File: src/rtl/shim_pkg.sv
// Types and constants shared by the align and split shims.
package shim_pkg;

  typedef enum logic [0:0] {
    SHIM_IDLE     = 1'b0,
    SHIM_DISPATCH = 1'b1
  } shim_state_t;

  // Value registers come out of reset cleared; wide enough for any lane width up to 64.
  localparam logic [63:0] SHIM_VALUE_RST = '0;

endpackage

File: src/rtl/shim_split_lane.sv
// One fork lane: holds a value and its pending flag until the consumer takes it.
module shim_split_lane
  import shim_pkg::*;
#(
  parameter int WIDTH = 8
) (
  input  logic             clk,
  input  logic             rst_n,
  input  logic             load,
  input  logic             clear,
  input  logic [WIDTH-1:0] load_value,
  input  logic             ready,
  output logic             valid,
  output logic [WIDTH-1:0] value,
  output logic             done_next
);

  logic             pending_reg;
  logic             pending_next;
  logic [WIDTH-1:0] value_reg;

  always_comb begin
    pending_next = pending_reg;
    if (load)
      pending_next = 1'b1;
    else if (clear)
      pending_next = 1'b0;
    else if (pending_reg && ready)
      pending_next = 1'b0;
  end

  // Natural completion only; the watchdog clear is kept out to avoid a loop through the FSM.
  assign done_next = ~pending_reg | ready;

  always_ff @(posedge clk or negedge rst_n) begin
    if (!rst_n) begin
      pending_reg <= 1'b0;
      value_reg   <= SHIM_VALUE_RST[WIDTH-1:0];
    end else begin
      pending_reg <= pending_next;
      if (load)
        value_reg <= load_value;
    end
  end

  assign valid = pending_reg;
  assign value = value_reg;

endmodule

File: src/rtl/shim_split.sv
// Broadcast/fork shim: one vector in, one independent valid/ready per lane out.
// Optional watchdog enabled by defining SHIM_SPLIT_TIMEOUT_EN.
module shim_split
  import shim_pkg::*;
#(
  parameter int NUM_OUTPUTS    = 4,
  parameter int WIDTH          = 8,
  parameter int TIMEOUT_CYCLES = 1024
) (
  input  logic                         CLK,
  input  logic                         RSTN,
  input  logic [NUM_OUTPUTS*WIDTH-1:0] VALUES_IN,
  input  logic                         VALID_IN,
  output logic                         READY_OUT,
  output logic [NUM_OUTPUTS*WIDTH-1:0] VALUES_OUT,
  output logic [NUM_OUTPUTS-1:0]       VALIDS_OUT,
  input  logic [NUM_OUTPUTS-1:0]       READYS_IN,
  output logic                         BUSY_OUT,
  output logic                         TIMEOUT_OUT
);

  shim_state_t            state_reg;
  logic                   accept;
  logic                   all_done;
  logic                   expire;
  logic [NUM_OUTPUTS-1:0] pending;
  logic [NUM_OUTPUTS-1:0] done_next;

  assign accept   = VALID_IN && (state_reg == SHIM_IDLE);
  assign all_done = &done_next;

  genvar gi;
  generate
    for (gi = 0; gi < NUM_OUTPUTS; gi++) begin : g_lane
      shim_split_lane #(.WIDTH(WIDTH)) u_lane (
        .clk        (CLK),
        .rst_n      (RSTN),
        .load       (accept),
        .clear      (expire),
        .load_value (VALUES_IN[gi*WIDTH +: WIDTH]),
        .ready      (READYS_IN[gi]),
        .valid      (pending[gi]),
        .value      (VALUES_OUT[gi*WIDTH +: WIDTH]),
        .done_next  (done_next[gi])
      );
    end
  endgenerate

`ifdef SHIM_SPLIT_TIMEOUT_EN
  localparam int CW = $clog2(TIMEOUT_CYCLES + 1);

  logic [CW-1:0] count_reg;
  logic          timeout_reg;

  // Normal completion on the limit edge wins over the watchdog.
  assign expire = (state_reg == SHIM_DISPATCH) && (count_reg == CW'(TIMEOUT_CYCLES)) && !all_done;

  always_ff @(posedge CLK or negedge RSTN) begin
    if (!RSTN) begin
      count_reg   <= '0;
      timeout_reg <= 1'b0;
    end else begin
      timeout_reg <= expire;
      if (accept)
        count_reg <= '0;
      else if (state_reg == SHIM_DISPATCH)
        count_reg <= count_reg + CW'(1);
    end
  end

  assign TIMEOUT_OUT = timeout_reg;
`else
  assign expire      = 1'b0;
  assign TIMEOUT_OUT = 1'b0;
`endif

  always_ff @(posedge CLK or negedge RSTN) begin
    if (!RSTN) begin
      state_reg <= SHIM_IDLE;
    end else begin
      case (state_reg)
        SHIM_IDLE:     if (accept) state_reg <= SHIM_DISPATCH;
        SHIM_DISPATCH: if (all_done || expire) state_reg <= SHIM_IDLE;
        default:       state_reg <= SHIM_IDLE;
      endcase
    end
  end

  assign READY_OUT  = (state_reg == SHIM_IDLE);
  assign VALIDS_OUT = pending;
  assign BUSY_OUT   = |pending;

endmodule

File: config.mk
export PLATFORM = asap7
export DESIGN_NAME = shim_split
export DESIGN_NICKNAME = d
export VERILOG_FILES = /design/src/rtl/shim_pkg.sv /design/src/rtl/shim_split_lane.sv /design/src/rtl/shim_split.sv
export SDC_FILE = /design/constraint.sdc
export NUM_CORES = 1
export LEC_CHECK = 0
export ABC_CLOCK_PERIOD_IN_PS = 158
export BUFFER_PORTS_ARGS = -buffer_cell BUFx2_ASAP7_75t_R
export CAP_MARGIN = 20
export CORE_MARGIN = 1
export CORE_UTILIZATION = 40
export CORNER = BC
export CTS_BUF_LIST = BUFx2_ASAP7_75t_R BUFx4_ASAP7_75t_R BUFx8_ASAP7_75t_R
export DETAILED_ROUTE_END_ITERATION = 7
export HOLD_SLACK_MARGIN = 10.0
export PLACE_DENSITY = 0.67
export SKIP_CTS_REPAIR_TIMING = 1
export SYNTH_ARGS = -nofsm -noshare
export SYNTH_HDL_FRONTEND = slang
export SYNTH_SLANG_ARGS = --single-unit
File: constraint.sdc
# times in ps, capacitances in fF
create_clock -name CLK -period 158 [get_ports CLK]
set_clock_uncertainty 5 [all_clocks]
set_input_delay 7.9 -clock CLK [delete_from_list [all_inputs] [get_ports CLK]]
set_output_delay 7.9 -clock CLK [all_outputs]
set_load 1 [all_outputs]
* Word level (Yosys, flattened, before mapping)
Index checks and enable logic that the tools add are counted.
** Storage, ports and cells
- Output and inout bits :: 39
- Latch bits :: 0
- Bits in read-only memories :: 0
- Input bits :: 39
- Register bits :: 37
- Word-level logic and storage cells :: 40
- Bits in writable memories :: 0
- Memories kept :: 0
** Operators by class
- Bitwise gates (word level) :: 9
- Multipliers :: 0
- Shift operators :: 0
- Equality and inequality tests :: 0
- Divide/modulo/power cells :: 0
- Add/sub/neg operators :: 0
- Order comparisons :: 0
- Mux-type cells :: 11
- Reduce and logical (&&, ||, !) cells :: 11
** Operators with widths (number)
- $mux W1 :: 10
- $reduce_bool A2 Y1 :: 4
- $logic_and A1 B1 Y1 :: 5
- $not A1 Y1 :: 5
- $or A1 B1 Y1 :: 4
- $reduce_and A4 Y1 :: 1
- $reduce_or A4 Y1 :: 1
- $pmux W1 S2 :: 1

* Longest topological paths before layout
Gate-level depths: netlist of the first run.
- Depth in word-level cells :: 5
- Mapped depth :: 4
- Gate-level depth less buffers :: 3

* By module
Synthesis of the first run repeated with hierarchy kept, for this count alone.
** Unflattened totals
- Cells, all modules :: 166
- Area, all modules :: 24.217 sq um
** Modules (own cells, without submodules)
- shim_split_lane :: cells an instance 39, area an instance 5.788 sq um, sequential area each 3.412 sq um, times used 4
- shim_split :: cells an instance 10, area an instance 1.064 sq um, sequential area each 0.379 sq um, times used 1

* Worst setup path after synthesis of the first run
No wires, ideal clock.
- Path type :: register to register
- From :: reg state_reg
- To :: reg g_lane[2].u_lane.value_reg[5]
- Library setup time :: 14.6 ps
- Stages on the path, launching flop included :: 5
- Arrival :: 123.1 ps
- Path buffers :: 2
- Required time :: 138.4 ps
- Period minus slack after synthesis :: 142.8 ps
- Setup slack :: 15.2 ps
- Cell sequence :: DFFASRHQNx1 NAND2x2 BUFx6f BUFx6f OA21x2
** On the way
- Cells in the longest elaborated chain, start to end :: 2
** RTL lines
- from (decl) :: line shim_split.sv:22 : shim_state_t state_reg;
- from (signal assigned) :: line shim_split.sv:79 : state_reg <= SHIM_IDLE;
- from (signal assigned) :: line shim_split.sv:82 : SHIM_IDLE: if (accept) state_reg <= SHIM_DISPATCH;
- from (signal assigned) :: line shim_split.sv:83 : SHIM_DISPATCH: if (all_done || expire) state_reg <= SHIM_IDLE;
- $not A1 Y1
- $logic_and A1 B1 Y1 :: line shim_split.sv:29 : assign accept = VALID_IN && (state_reg == SHIM_IDLE);
- to (signal assigned) :: line shim_split_lane.sv:38 : value_reg <= SHIM_VALUE_RST[WIDTH-1:0];
- to (signal assigned) :: line shim_split_lane.sv:42 : value_reg <= load_value;
- to (decl) :: line shim_split_lane.sv:20 : logic [WIDTH-1:0] value_reg;
No other way between the ends.
A chain may end at the register's enable or synchronous reset.

* Worst setup path after layout of the first run
- From :: reg state_reg
- To :: out READY_OUT
** On the way
- Cells in the longest elaborated chain, start to end :: 1
** RTL lines
- $not A1 Y1
- to (decl) :: line shim_split.sv:14 : output logic READY_OUT,
No other way between the ends.

==> results.md, run 1 <==
- STA puts the critical path data required time at 145 ps.
- The cell area power density is 41,800 nW/µm².
- The sequential share of the synthesized area is 0.589.
- The most common cell after layout, fill and taps aside is BUFx2.
- The post-synthesis adder-cell area fraction is 0.
- The fill cell total of the finished layout is 334.
- Once detail routing completed, the nets flagged for antenna violations numbered 0.
- For this design the total switching power over the nets is 0.000559 W.
- The maximum achievable frequency is 6080 MHz.
- The internal portion of the total power is 0.00111 W.
- The share of total power dissipated in sequential elements is 0.396.
- TritonCTS created 5 clock buffers.
- The number of hold violations in the final report was 39.
- For this run, the total global-route usage over all layers was measured as 0.0654.
- The count of input and output buffers is 76.
- The clock reaches the later pin of the worst-skew pair after 37 ps.
- The ratio of final minimum period to clock period is 1.04.
- The number of global-route vias before repair is 1,724.
- Of the cells placed in the final design, the portion with a size suffix greater than 1 is 0.529.
- The wire length per cell after detailed routing is 1.36 µm.
- The area share of and/or/nand/nor cells after synthesis is 0.135.
- The worst hold slack across all endpoints is -17.4 ps.
- The cell type with the largest total area after synthesis is DFFASRHQNx1.
- The mapped cell area is 23.8 µm².
- Summed over all layers, the routed wires come to 586 µm.
- The number of DRC markers in iteration 0 is 23.
- Summed over all nets, the half-perimeter wirelength after detailed placement is 353 µm.
- The congestion estimate from routability-driven global placement came to 0.531.
- The count of antenna diodes in the layout is 0.
- The leakage power is 18.4 nW.
- The net count of the finished layout is 414.
- The mean area per synthesized cell is 0.144 µm².
- The initialized floorplan defines 28 standard-cell rows.
- The count of final max-slew check failures was 0.
- The fraction of M2 tracks used by global routing is 0.142.
- The number of buffers and inverters on the critical path is 2.
- STA classifies the critical path startpoint as a register.
- The register with the most flip-flops in the layout has 32 of them.
- The worst stage delay on the critical path is 53 ps.
- The critical path endpoint category is a primary output.
- In the global route stage, M4 resource usage came out at 0.0354.
- For this configuration, the core starts out at a cell density of 0.410.
- The share of the synthesized netlist area taken by xor and xnor gates is 0.
- The area fraction in compound gates after synthesis came to 0.151.
- The flow ran to the end, but the final reports show violations.
- The die area is 94.3 µm².
- The kind of cell with the highest combined delay along the critical path is flip-flops.
- For this block, wires on M2 add up to 217 µm.
- Summed over all nets, wire length on M3 after detailed routing comes to 274 µm.
- The signal on the critical path passes through BUFx10 -> BUFx2.
- The maximum level of the CTS H-tree is 2.
- Data arrives at the worst endpoint at 152 ps.
- The overall via count from detail_route is 2,254.
- The share of total power dissipated in the clock network is 0.107.
- Entering global routing, the biggest net connects 38 pins.
- The height of the chip is 9.71 µm.
- Counting along the longest clock path gives a buffer depth of 2.
- The TritonCTS clock tree is built.
- The core region is 58.0 µm².
- In the layout the commonest cells are BUFx2, INVx1, DFFASRHQNx1, TIEHIx1, AND3x1.
- The die is 9.71 µm wide.
- The final setup violation count is 1.
- The worst supply voltage drop on vdd is 11.7 mV.
- The slowest stage of the critical path is the DFFASRHQNx1 cell.
- The tree is rooted in a BUFx2.
- After detailed routing, the M4 layer carries 56 µm of wire.
- The worst-path maximum fanout is 32.
- The worst path in the final design needs a cycle of 165 ps, including I/O delays and setup.
- The switching portion of total power is 0.335.
- Yosys attributes the largest share of cell area to DFFASRHQNx1, AND3x1, AO21x1.
- The final reports fail on hold timing, setup timing.
- The first global-routing pass estimated 783 µm of wire.
- The DRC violation count after routing is 0.
- The number of warnings reported in the yosys synthesis log is 1.
- The total I/O pin count is 78.
- The fraction of M3 tracks used by global routing is 0.114.
- The via density per instance is 5.22.
- For the pin with the worst max-slew slack, the measured transition is 122 ps.
- The global routing stage identified its most utilized layer as M2.
- Of the total power, combinational logic draws 0.497.
- The reported max-cap violation count is 0.
- Measured on the finished design, the core utilization comes to 0.688.
- For this run the aggregate overflow at the end of global routing stands at 0.
- The area growth from synthesis to layout is 67.7%.
- The distinct cell type count after synthesis is 17.
- Across all setup checks in the final design, the least slack found is -6.57 ps.
- In this run, synthesis produced a sequential element count of 37.
- The path type of the worst min-delay path is primary input to async pin.
- The number of iterations in the first detailed-routing pass is 3.
- The gate count after technology mapping is 165.
- Clock-pin slew was measured on the worst setup and hold paths at 23 ps.
- The share of synthesized area in the top cell type comes to 0.589.
- The headroom to the max-slew limit is 0.620.
- The largest family of logic cells by synthesized area is compound AO/OA/AOI/OAI gates.
- CTS saw 37 sinks.
- By startpoint and endpoint, the worst setup path is classified as register to primary output.
## kinds of logic after synthesis
group                  count (synthesis)
AND/OR/NAND/NOR                       36
flip-flops                            37
buffers and inverters                 52
other                                  2
AO/OA/AOI/OAI                         38
## synthesized netlist by cell type (all sizes together)
| cell | n |
|---|---|
| DFFASRHQN | 37 |
| INV | 37 |
| AND3 | 30 |
| AO21 | 30 |
| BUF | 15 |
| NAND2 | 4 |
| OAI21 | 4 |
| OA21 | 2 |
| AND4 | 1 |
| OA211 | 1 |
| OA22 | 1 |
| OR2 | 1 |
| TIEHI | 1 |
| TIELO | 1 |
## worst reg2reg max path, delay by kind of cell (launching register included)
kind | cells | stage delay [ps]
flops | 1 | 53
compound gates | 1 | 11
simple gates | 1 | 35
buf+inv | 2 | 39
## layout make-up
type,instances,area [µm²],share of cell area
clock buffer,8,0.583,0.0146
inverter,37,1.62,0.0406
multi-input combinational,74,6.82,0.171
sequential,37,14.0,0.351
tap,56,1.63,0.0409
tie,38,1.66,0.0417
timing repair buffer,182,13.6,0.340
## power by group through the flow
stage	clock, W	combinational [W]	sequential (W)
floorplan	0	0.000469	0.000670
global placement	0	0.000707	0.000671
detailed placement	0	0.000711	0.000672
CTS	0.000181	0.000715	0.000660
global route	0.000188	0.000873	0.000669
finish	0.000178	0.000828	0.000661
## stage by stage
step / setup slack (ps) / cell area (µm²) / std cells / TNS [ps] / power [W]
floorplan: 15.2 / 25.4 / 201 / 0 / 0.00114
global placement: 27.7 / 31.8 / 322 / 0 / 0.00138
global route: -6.18 / 39.9 / 432 / -6.18 / 0.00173
finish: -6.57 / 39.9 / 432 / -6.57 / 0.00167
CTS: 3.13 / 32.4 / 330 / 0 / 0.00156
detailed placement: 26.0 / 31.8 / 322 / 0 / 0.00138
## per-layer routing
metal | up-vias | part of all wire
M1 | 894 | -
M2 | 1161 | 0.37
M3 | 159 | 0.47
M4 | 40 | 0.096
M5 | 0 | 0.065
M6 | 0 | 0
M7 | - | 0
## final timing paths
check / depth (start not counted) / start / slack [ps] / end
max: 2 / state_reg$_DFF_PN0_ / -7 / READY_OUT
min: 1 / RSTN / -17 / g_lane[1].u_lane.value[4]$_DFFE_PN0P_
max reg2reg: 4 / state_reg$_DFF_PN0_ / 4 / g_lane[2].u_lane.value[7]$_DFFE_PN0P_
min reg2reg: 2 / g_lane[0].u_lane.value[3]$_DFFE_PN0P_ / 43 / g_lane[0].u_lane.value[3]$_DFFE_PN0P_
max in group asynchronous: 1 / RSTN / 139 / g_lane[2].u_lane.value[3]$_DFFE_PN0P_
min in group CLK: 3 / VALUES_IN[18] / -14 / g_lane[2].u_lane.value[2]$_DFFE_PN0P_
Power figures use the tool's default switching activity.
==> run 2: changes to the inputs <==
Settings changed: ABC_AREA set to 1, PLACE_DENSITY 0.67 to 0.66.
==> run 2 against run 1 <==
  * The run ends with hold timing unresolved
  * Non-clock buffer count is 3 higher
  * Via count increased by 1.7%
  * Power is 4.7% higher
  * Worst setup slack better by 12 ps
  * Fmax up 8.1%
  * Combinational power is 9.4% higher
==> results.md, run 2 <==
- The flow ran to the end, but the final reports show violations.
- The final reports fail on hold timing.
- The cell area power density is 43,100 nW/µm².
- The number of CTS-inserted buffers is 5.
- The hold path depth is 3.
- The slew at the pin with the worst max-slew slack is 124 ps.
- The overall via count from detail_route is 2,292.
- The number of flip-flops under the largest register name is 32.
- The ratio of final minimum period to clock period is 0.963.
- The most critical setup path has its endpoint at BUSY_OUT.
- The pin count of the biggest net entering global routing is 38.
- The worst stage delay on the critical path is 52 ps.
- For this run, asynchronously set or reset flops after synthesis account for 1.00.
- Buffers placed on the I/O ports in this run total 76.
- In the synthesized netlist the dominant register cell turns out to be DFFASRHQNx1.
- The cell row count is 28.
- In this run the horizontal extent of the chip is 9.83 µm.
- The source of the worst register-to-register timing path is state_reg$_DFF_PN0_.
- Summed over all instances, the cell type with the most area after synthesis is DFFASRHQNx1.
- The multi-input gate area in the final layout is 7.17 µm².
- The count of final max-slew check failures is 0.
- STA classifies the critical path endpoint as a primary output.
- For this run, the number of Yosys warnings is 1.
- The clock tree root driver cell is BUFx2.
- The effective utilization at floorplan is 0.417.
- The number of global-route vias before repair is 1,787.
- The pre-antenna-repair detailed-routing pass consisted of 4 iterations.
- The fraction of layout cells with a size suffix above 1 is 0.579.
- The clock sink total is 37.
- The fill cell total of the finished layout is 318.
- Together, buffers and inverters on the worst path number 2.
- For this block, the routed nets add up to 583 µm of wire.
- The sequential share of the synthesized area is 0.572.
- The count of nets left with antenna violations after detail routing is 0.
- The gate count after technology mapping is 166.
- The number of hold violations in the final report was 4.
- The final weighted congestion in routability-driven placement is 0.523.
- The layout net count is 418.
- The worst-path maximum fanout is 3.
- In the post-synthesis netlist, the biggest area contributors are DFFASRHQNx1, AND3x1, AO21x2.
- After synthesis, the mean cell area works out to 0.148 µm².
- The height of the chip is 9.83 µm.
- The synthesized design contains 37 register bits.
- TritonCTS built the clock tree.
- The minimum clock period after layout is 152 ps.
- Setup repair after global routing left no endpoint under its margin.
- Once layout is complete, the cells apart from fillers number 436.
- Hold timing on the final database bottoms out at a slack of -13.5 ps.
- In the global route stage, overall resource usage came out at 0.0639.
- The first-pass GRT wire length is 790 µm.
- For the worst flop-to-flop path, the logic depth is 4.
- The commonest cells after synthesis are DFFASRHQNx1, INVx1, AND3x1.
- The via density per instance is 5.26.
- The worst-case IR drop observed on VDD is 13.5 mV.
- The H-tree generated during clock tree synthesis spans 2 levels.
- In the routed design, unresolved DRC markers number 0.
- On the critical path, the stage with the largest delay is an instance of DFFASRHQNx1.
- The detailed router finished its first iteration with 33 violations.
- The clock passes through at most 2 buffers.
- The cell depth of the worst setup path is 3.
- In this run the critical register-to-register path is captured at g_lane[2].u_lane.value[7]$_DFFE_PN0P_.
- The clock transition at the register clock pins on the worst setup and hold paths after CTS is 25 ps.
- The die area is 96.7 µm².
- In the layout the commonest cells are BUFx2, INVx1, DFFASRHQNx1, TIEHIx1, AND3x1.
- The sum of net half-perimeters after detailed placement is 347 µm.
- The launch point of the critical path is g_lane[1].u_lane.valid$_DFFE_PN0P_.
- The path type of the worst min-delay path is primary input to register.
- The final setup violation count is 0.
- The headroom to the max-slew limit is 0.612.
- The distinct cell type count after synthesis is 17.
- The wire length per cell after detailed routing is 1.34 µm.
- Summing every instance area after synthesis gives 24.5 µm².
- For this run the aggregate overflow at the end of global routing stands at 0.
- Among cell families on the critical path, the largest total delay comes from flip-flops.
- From synthesis to final layout, the design area changed by 64.9%.
- STA classifies the critical path startpoint as a register.
- The worst endpoint required time is 145 ps.
- During I/O placement, the number of pins put on the boundary was 78.
- The worst setup path is of the register to primary output kind.
- The maximum achievable frequency is 6570 MHz.
- The internal reg-to-reg setup slack is 11 ps.
- The clock insertion delay at the later pin of the skew report is 37 ps.
- The leakage power is 18.7 nW.
- The number of placed instances with taps included is 321.
- The core region is 58.8 µm².
- The reported max-cap violation count is 0.
- The most common cell after layout, fill and taps aside is BUFx2.
- The share of synthesized area in the top cell type comes to 0.572.
- Traced cell by cell, the critical path runs through INVx1 -> OR4x1 -> BUFx2.
- Data on the critical path arrives at its endpoint at 139 ps.
- The area taken by flip-flops and latches is 14.0 µm².
- The number of antenna diodes in the final layout is 0.
[run 2: per-layer routing]
metal / part of all wire / track usage / wire length (µm) / up-vias
M7: 0 / 0 / 0 / -
M6: 0 / 0 / 0 / 0
M5: 0.070 / 0.0373 / 41 / 2
M4: 0.098 / 0.0316 / 57 / 51
M3: 0.48 / 0.112 / 279 / 151
M2: 0.35 / 0.138 / 205 / 1183
M1: - / - / - / 905
[run 2: worst min path at each step]
| stage | start | to | slack, ps |
|---|---|---|---|
| finish | VALUES_IN[1] | g_lane[0].u_lane.value[1]$_DFFE_PN0P_ | -14 |
| global route | VALUES_IN[1] | g_lane[0].u_lane.value[1]$_DFFE_PN0P_ | -15 |
| CTS | READYS_IN[3] | g_lane[3].u_lane.valid$_DFFE_PN0P_ | -32 |
| detailed placement | READYS_IN[3] | g_lane[3].u_lane.valid$_DFFE_PN0P_ | 13 |
| global placement | READYS_IN[3] | g_lane[3].u_lane.valid$_DFFE_PN0P_ | 12 |
| floorplan | RSTN | g_lane[0].u_lane.valid$_DFFE_PN0P_ | -14 |
[run 2: stage by stage]
| stage | TNS (ps) | util | power, W | cell area [µm²] | setup slack, ps |
|---|---|---|---|---|---|
| detailed placement | 0 | 0.545 | 0.00145 | 32.0 | 27.4 |
| floorplan | 0 | - | 0.00123 | 26.1 | 21.3 |
| global route | 0 | 0.688 | 0.00181 | 40.5 | 0.0412 |
| finish | 0 | 0.688 | 0.00174 | 40.5 | 5.80 |
| CTS | -0.194 | 0.555 | 0.00162 | 32.6 | -0.194 |
| global placement | 0 | 0.545 | 0.00145 | 32.0 | 28.3 |
[run 2: layout make-up]
type | count | share of cell area
Timing Repair Buffer | 185 | 0.339
Clock buffer | 6 | 0.0108
Tie cell | 38 | 0.0411
Multi-Input combinational cell | 74 | 0.177
Sequential cell | 37 | 0.347
Tap cell | 56 | 0.0403
Inverter | 38 | 0.0425
Clock inverter | 2 | 0.00288
[run 2: worst register-to-register path: cells and delay by family (launching register included)]
| kind | cells | stage delay, ps |
|---|---|---|
| buffers and inverters | 2 | 39 |
| DFF | 1 | 50 |
| and+or+nand+nor | 1 | 30 |
| AOI/OAI and AO/OA | 1 | 11 |
[run 2: report_power, final]
group / total (W) / internal (W) / switching (W)
logic: 0.000906 / 0.000499 / 0.000407
registers: 0.000669 / 0.000606 / 0.0000628
clock network: 0.000170 / 0.0000550 / 0.000115
[run 2: cells by family after synthesis]
kind of cell	after synthesis	share of synthesized area
other	2	0.00357
buffers and inverters	53	0.133
AOI/OAI and AO/OA	39	0.165
DFF	37	0.572
and+or+nand+nor	35	0.128
==> run 3: changes to the inputs <==
Settings changed: REMOVE_ABC_BUFFERS set to 1.
==> run 3 against run 2 <==
  * The flow still finishes with violations (hold timing)
  * Critical path depth is the same
  * Core utilization grew 0.12 points
  * Via count shrank 2.0%
  * Worst setup slack lost 1.6 ps
  * Final area grew 0.18%
  * Worst hold slack lost 6.8 ps
  * Power grew 1.3%
  * Fmax shrank 1.1%
  * First-iteration DRC count is the same
  * Count of clock-buffer cells in the layout grew 1
  * Die area is the same
  * Global-route usage is essentially flat
  * Largest power group unchanged
==> results.md, run 3 (synthesized netlist as in run 2, its figures left out) <==
- In this run the power density over the cells is 43,600 nW/µm².
- STA classifies the critical path startpoint as a register.
- The via density per instance is 5.16.
- In the final layout, the share of cells above drive strength 1 is 0.578.
- Leaving out fill and tap cells, the most frequent cells in the layout are BUFx2, INVx1, DFFASRHQNx1, TIEHIx1, AND3x1.
- The region available for standard cell placement spans 58.8 µm².
- The worst path in the final design needs a cycle of 154 ps, including I/O delays and setup.
- The first-pass GRT wire length is 795 µm.
- The height of the chip is 9.83 µm.
- The remaining global-route overflow is 0.
- The number of global-route vias before repair is 1,795.
- The worst endpoint required time is 145 ps.
- The pin count of the biggest net entering global routing is 38.
- The buffer and inverter count on the worst path is 2.
- The reported max-cap violation count is 0.
- The later pin in the worst-skew pair is clocked with a latency of 37 ps.
- The finished cells cover 40.5 µm².
- The count of input and output buffers is 76.
- The final weighted congestion in routability-driven placement is 0.512.
- The slew at the pin with the worst max-slew slack is 128 ps.
- During I/O placement, the number of pins put on the boundary was 78.
- The slowest stage of the critical path is the DFFASRHQNx1 cell.
- The ratio of final minimum period to clock period is 0.974.
- The count of final max-slew check failures came to 0.
- Walking the worst path, the cells encountered are INVx1 -> OR4x1 -> BUFx3.
- The cell row count is 28.
- The worst-case IR drop observed on VDD is 9.21 mV.
- The maximum achievable frequency is 6500 MHz.
- The final setup violation count is 0.
- The checks that failed: hold timing.
- For this design the static power due to leakage is 18.8 nW.
- The headroom to the max-slew limit is 0.601.
- The design draws 0.00177 W.
- CTS saw 37 sinks.
- Once detail routing completed, the nets flagged for antenna violations numbered 0.
- Measured on the finished design, the core utilization comes to 0.690.
- The overall via count from detail_route is 2,246.
- The non-filler instance count after layout is 435.
- The clock transition at the register clock pins on the worst setup and hold paths after CTS is 24 ps.
- Across every metal layer, demand over resource in global routing totals 0.0639.
- The count of antenna diodes in the layout is 0.
- The DRC violation count after routing is 0.
- The number of hold violations in the final report came to 40.
- The worst-path maximum fanout is 3.
- The wire length per cell after detailed routing is 1.38 µm.
- The number of CTS-inserted buffers is 5.
- The worst hold slack across all endpoints is -20.3 ps.
- The clock tree root driver cell is BUFx2.
- Counting along the longest clock path gives a buffer depth of 2.
- The number of iterations in the first detailed-routing pass is 3.
- The number of flip-flops under the largest register name is 32.
- The post-detailed-placement cell area is 32.0 µm².
- Data on the critical path arrives at its endpoint at 141 ps.
- Broken down by cell family, the worst path's largest delay share belongs to flip-flops.
- Setup repair after global routing could not meet its margin everywhere.
- The horizontal die dimension is 9.83 µm.
- Compared with the post-synthesis result, the final layout area differs by 65.2%.
- The first routing iteration left 33 violations.
- The layout net count is 418.
- The worst setup path is captured at a primary output.
- The sum of net half-perimeters after detailed placement is 353 µm.
- The initial utilization of the core area, before any placement, comes to 0.417.
- The category of the critical setup timing path is register to primary output.
- The most common cell after layout, fill and taps aside is BUFx2.
- The path class of the tightest hold or removal check is primary input to async pin.
- The flow ran to the end, but the final reports show violations.
- In this design, the stage delay of the slowest critical-path cell is 53 ps.
- The TritonCTS clock tree is built.
- CTS built an H-tree with a depth of 2.
- The sum of routed wire length over all layers is 600 µm.
- The die area is 96.7 µm².
- The number of placed instances, taps included, is 321.
-- run 3: worst paths after layout --
kind	startpoint	endpoint	slack, ps	cells after the start
worst max-delay path	g_lane[3].u_lane.valid$_DFFE_PN0P_	BUSY_OUT	4	3
worst max register to register	state_reg$_DFF_PN0_	g_lane[1].u_lane.value[7]$_DFFE_PN0P_	12	4
max in group asynchronous	RSTN	g_lane[0].u_lane.value[5]$_DFFE_PN0P_	137	1
min in group CLK	VALUES_IN[17]	g_lane[2].u_lane.value[1]$_DFFE_PN0P_	-14	3
worst min-delay path	RSTN	g_lane[1].u_lane.value[5]$_DFFE_PN0P_	-20	1
worst min register to register	g_lane[1].u_lane.value[4]$_DFFE_PN0P_	g_lane[1].u_lane.value[4]$_DFFE_PN0P_	43	2
-- run 3: metrics by stage --
stage,worst slack [ps],TNS (ps)
floorplan,-39.2,-1346
finish,4.18,0
detailed placement,27.6,0
CTS,0.448,0
global route,-1.79,-1.79
global placement,27.9,0
-- run 3: routing by layer --
metal,track usage,wire length (µm)
M7,0,0
M6,0,0
M5,0.0364,39
M4,0.0312,53
M3,0.113,293
M2,0.137,212
-- run 3: area by class of cell --
type | instances | area (µm²)
fillers | 318 | 18.2
flip-flops and latches | 37 | 14.0
repair buffers | 185 | 13.7
multi-input cells | 74 | 7.17
inverters | 38 | 1.72
tie cells | 38 | 1.66
well taps | 56 | 1.63
clock buffers | 7 | 0.612
-- run 3: worst register-to-register path, stage by stage, from the launching register on --
cell and delay [ps]:
DFFASRHQNx1 50, BUFx6f 27, AND3x1 29, BUFx2 13, AO21x2 11
-- run 3: report_power, final --
part | internal, W | switching [W] | total (W)
combinational | 0.000500 | 0.000407 | 0.000907
sequential | 0.000606 | 0.0000669 | 0.000673
clock | 0.0000792 | 0.000108 | 0.000187
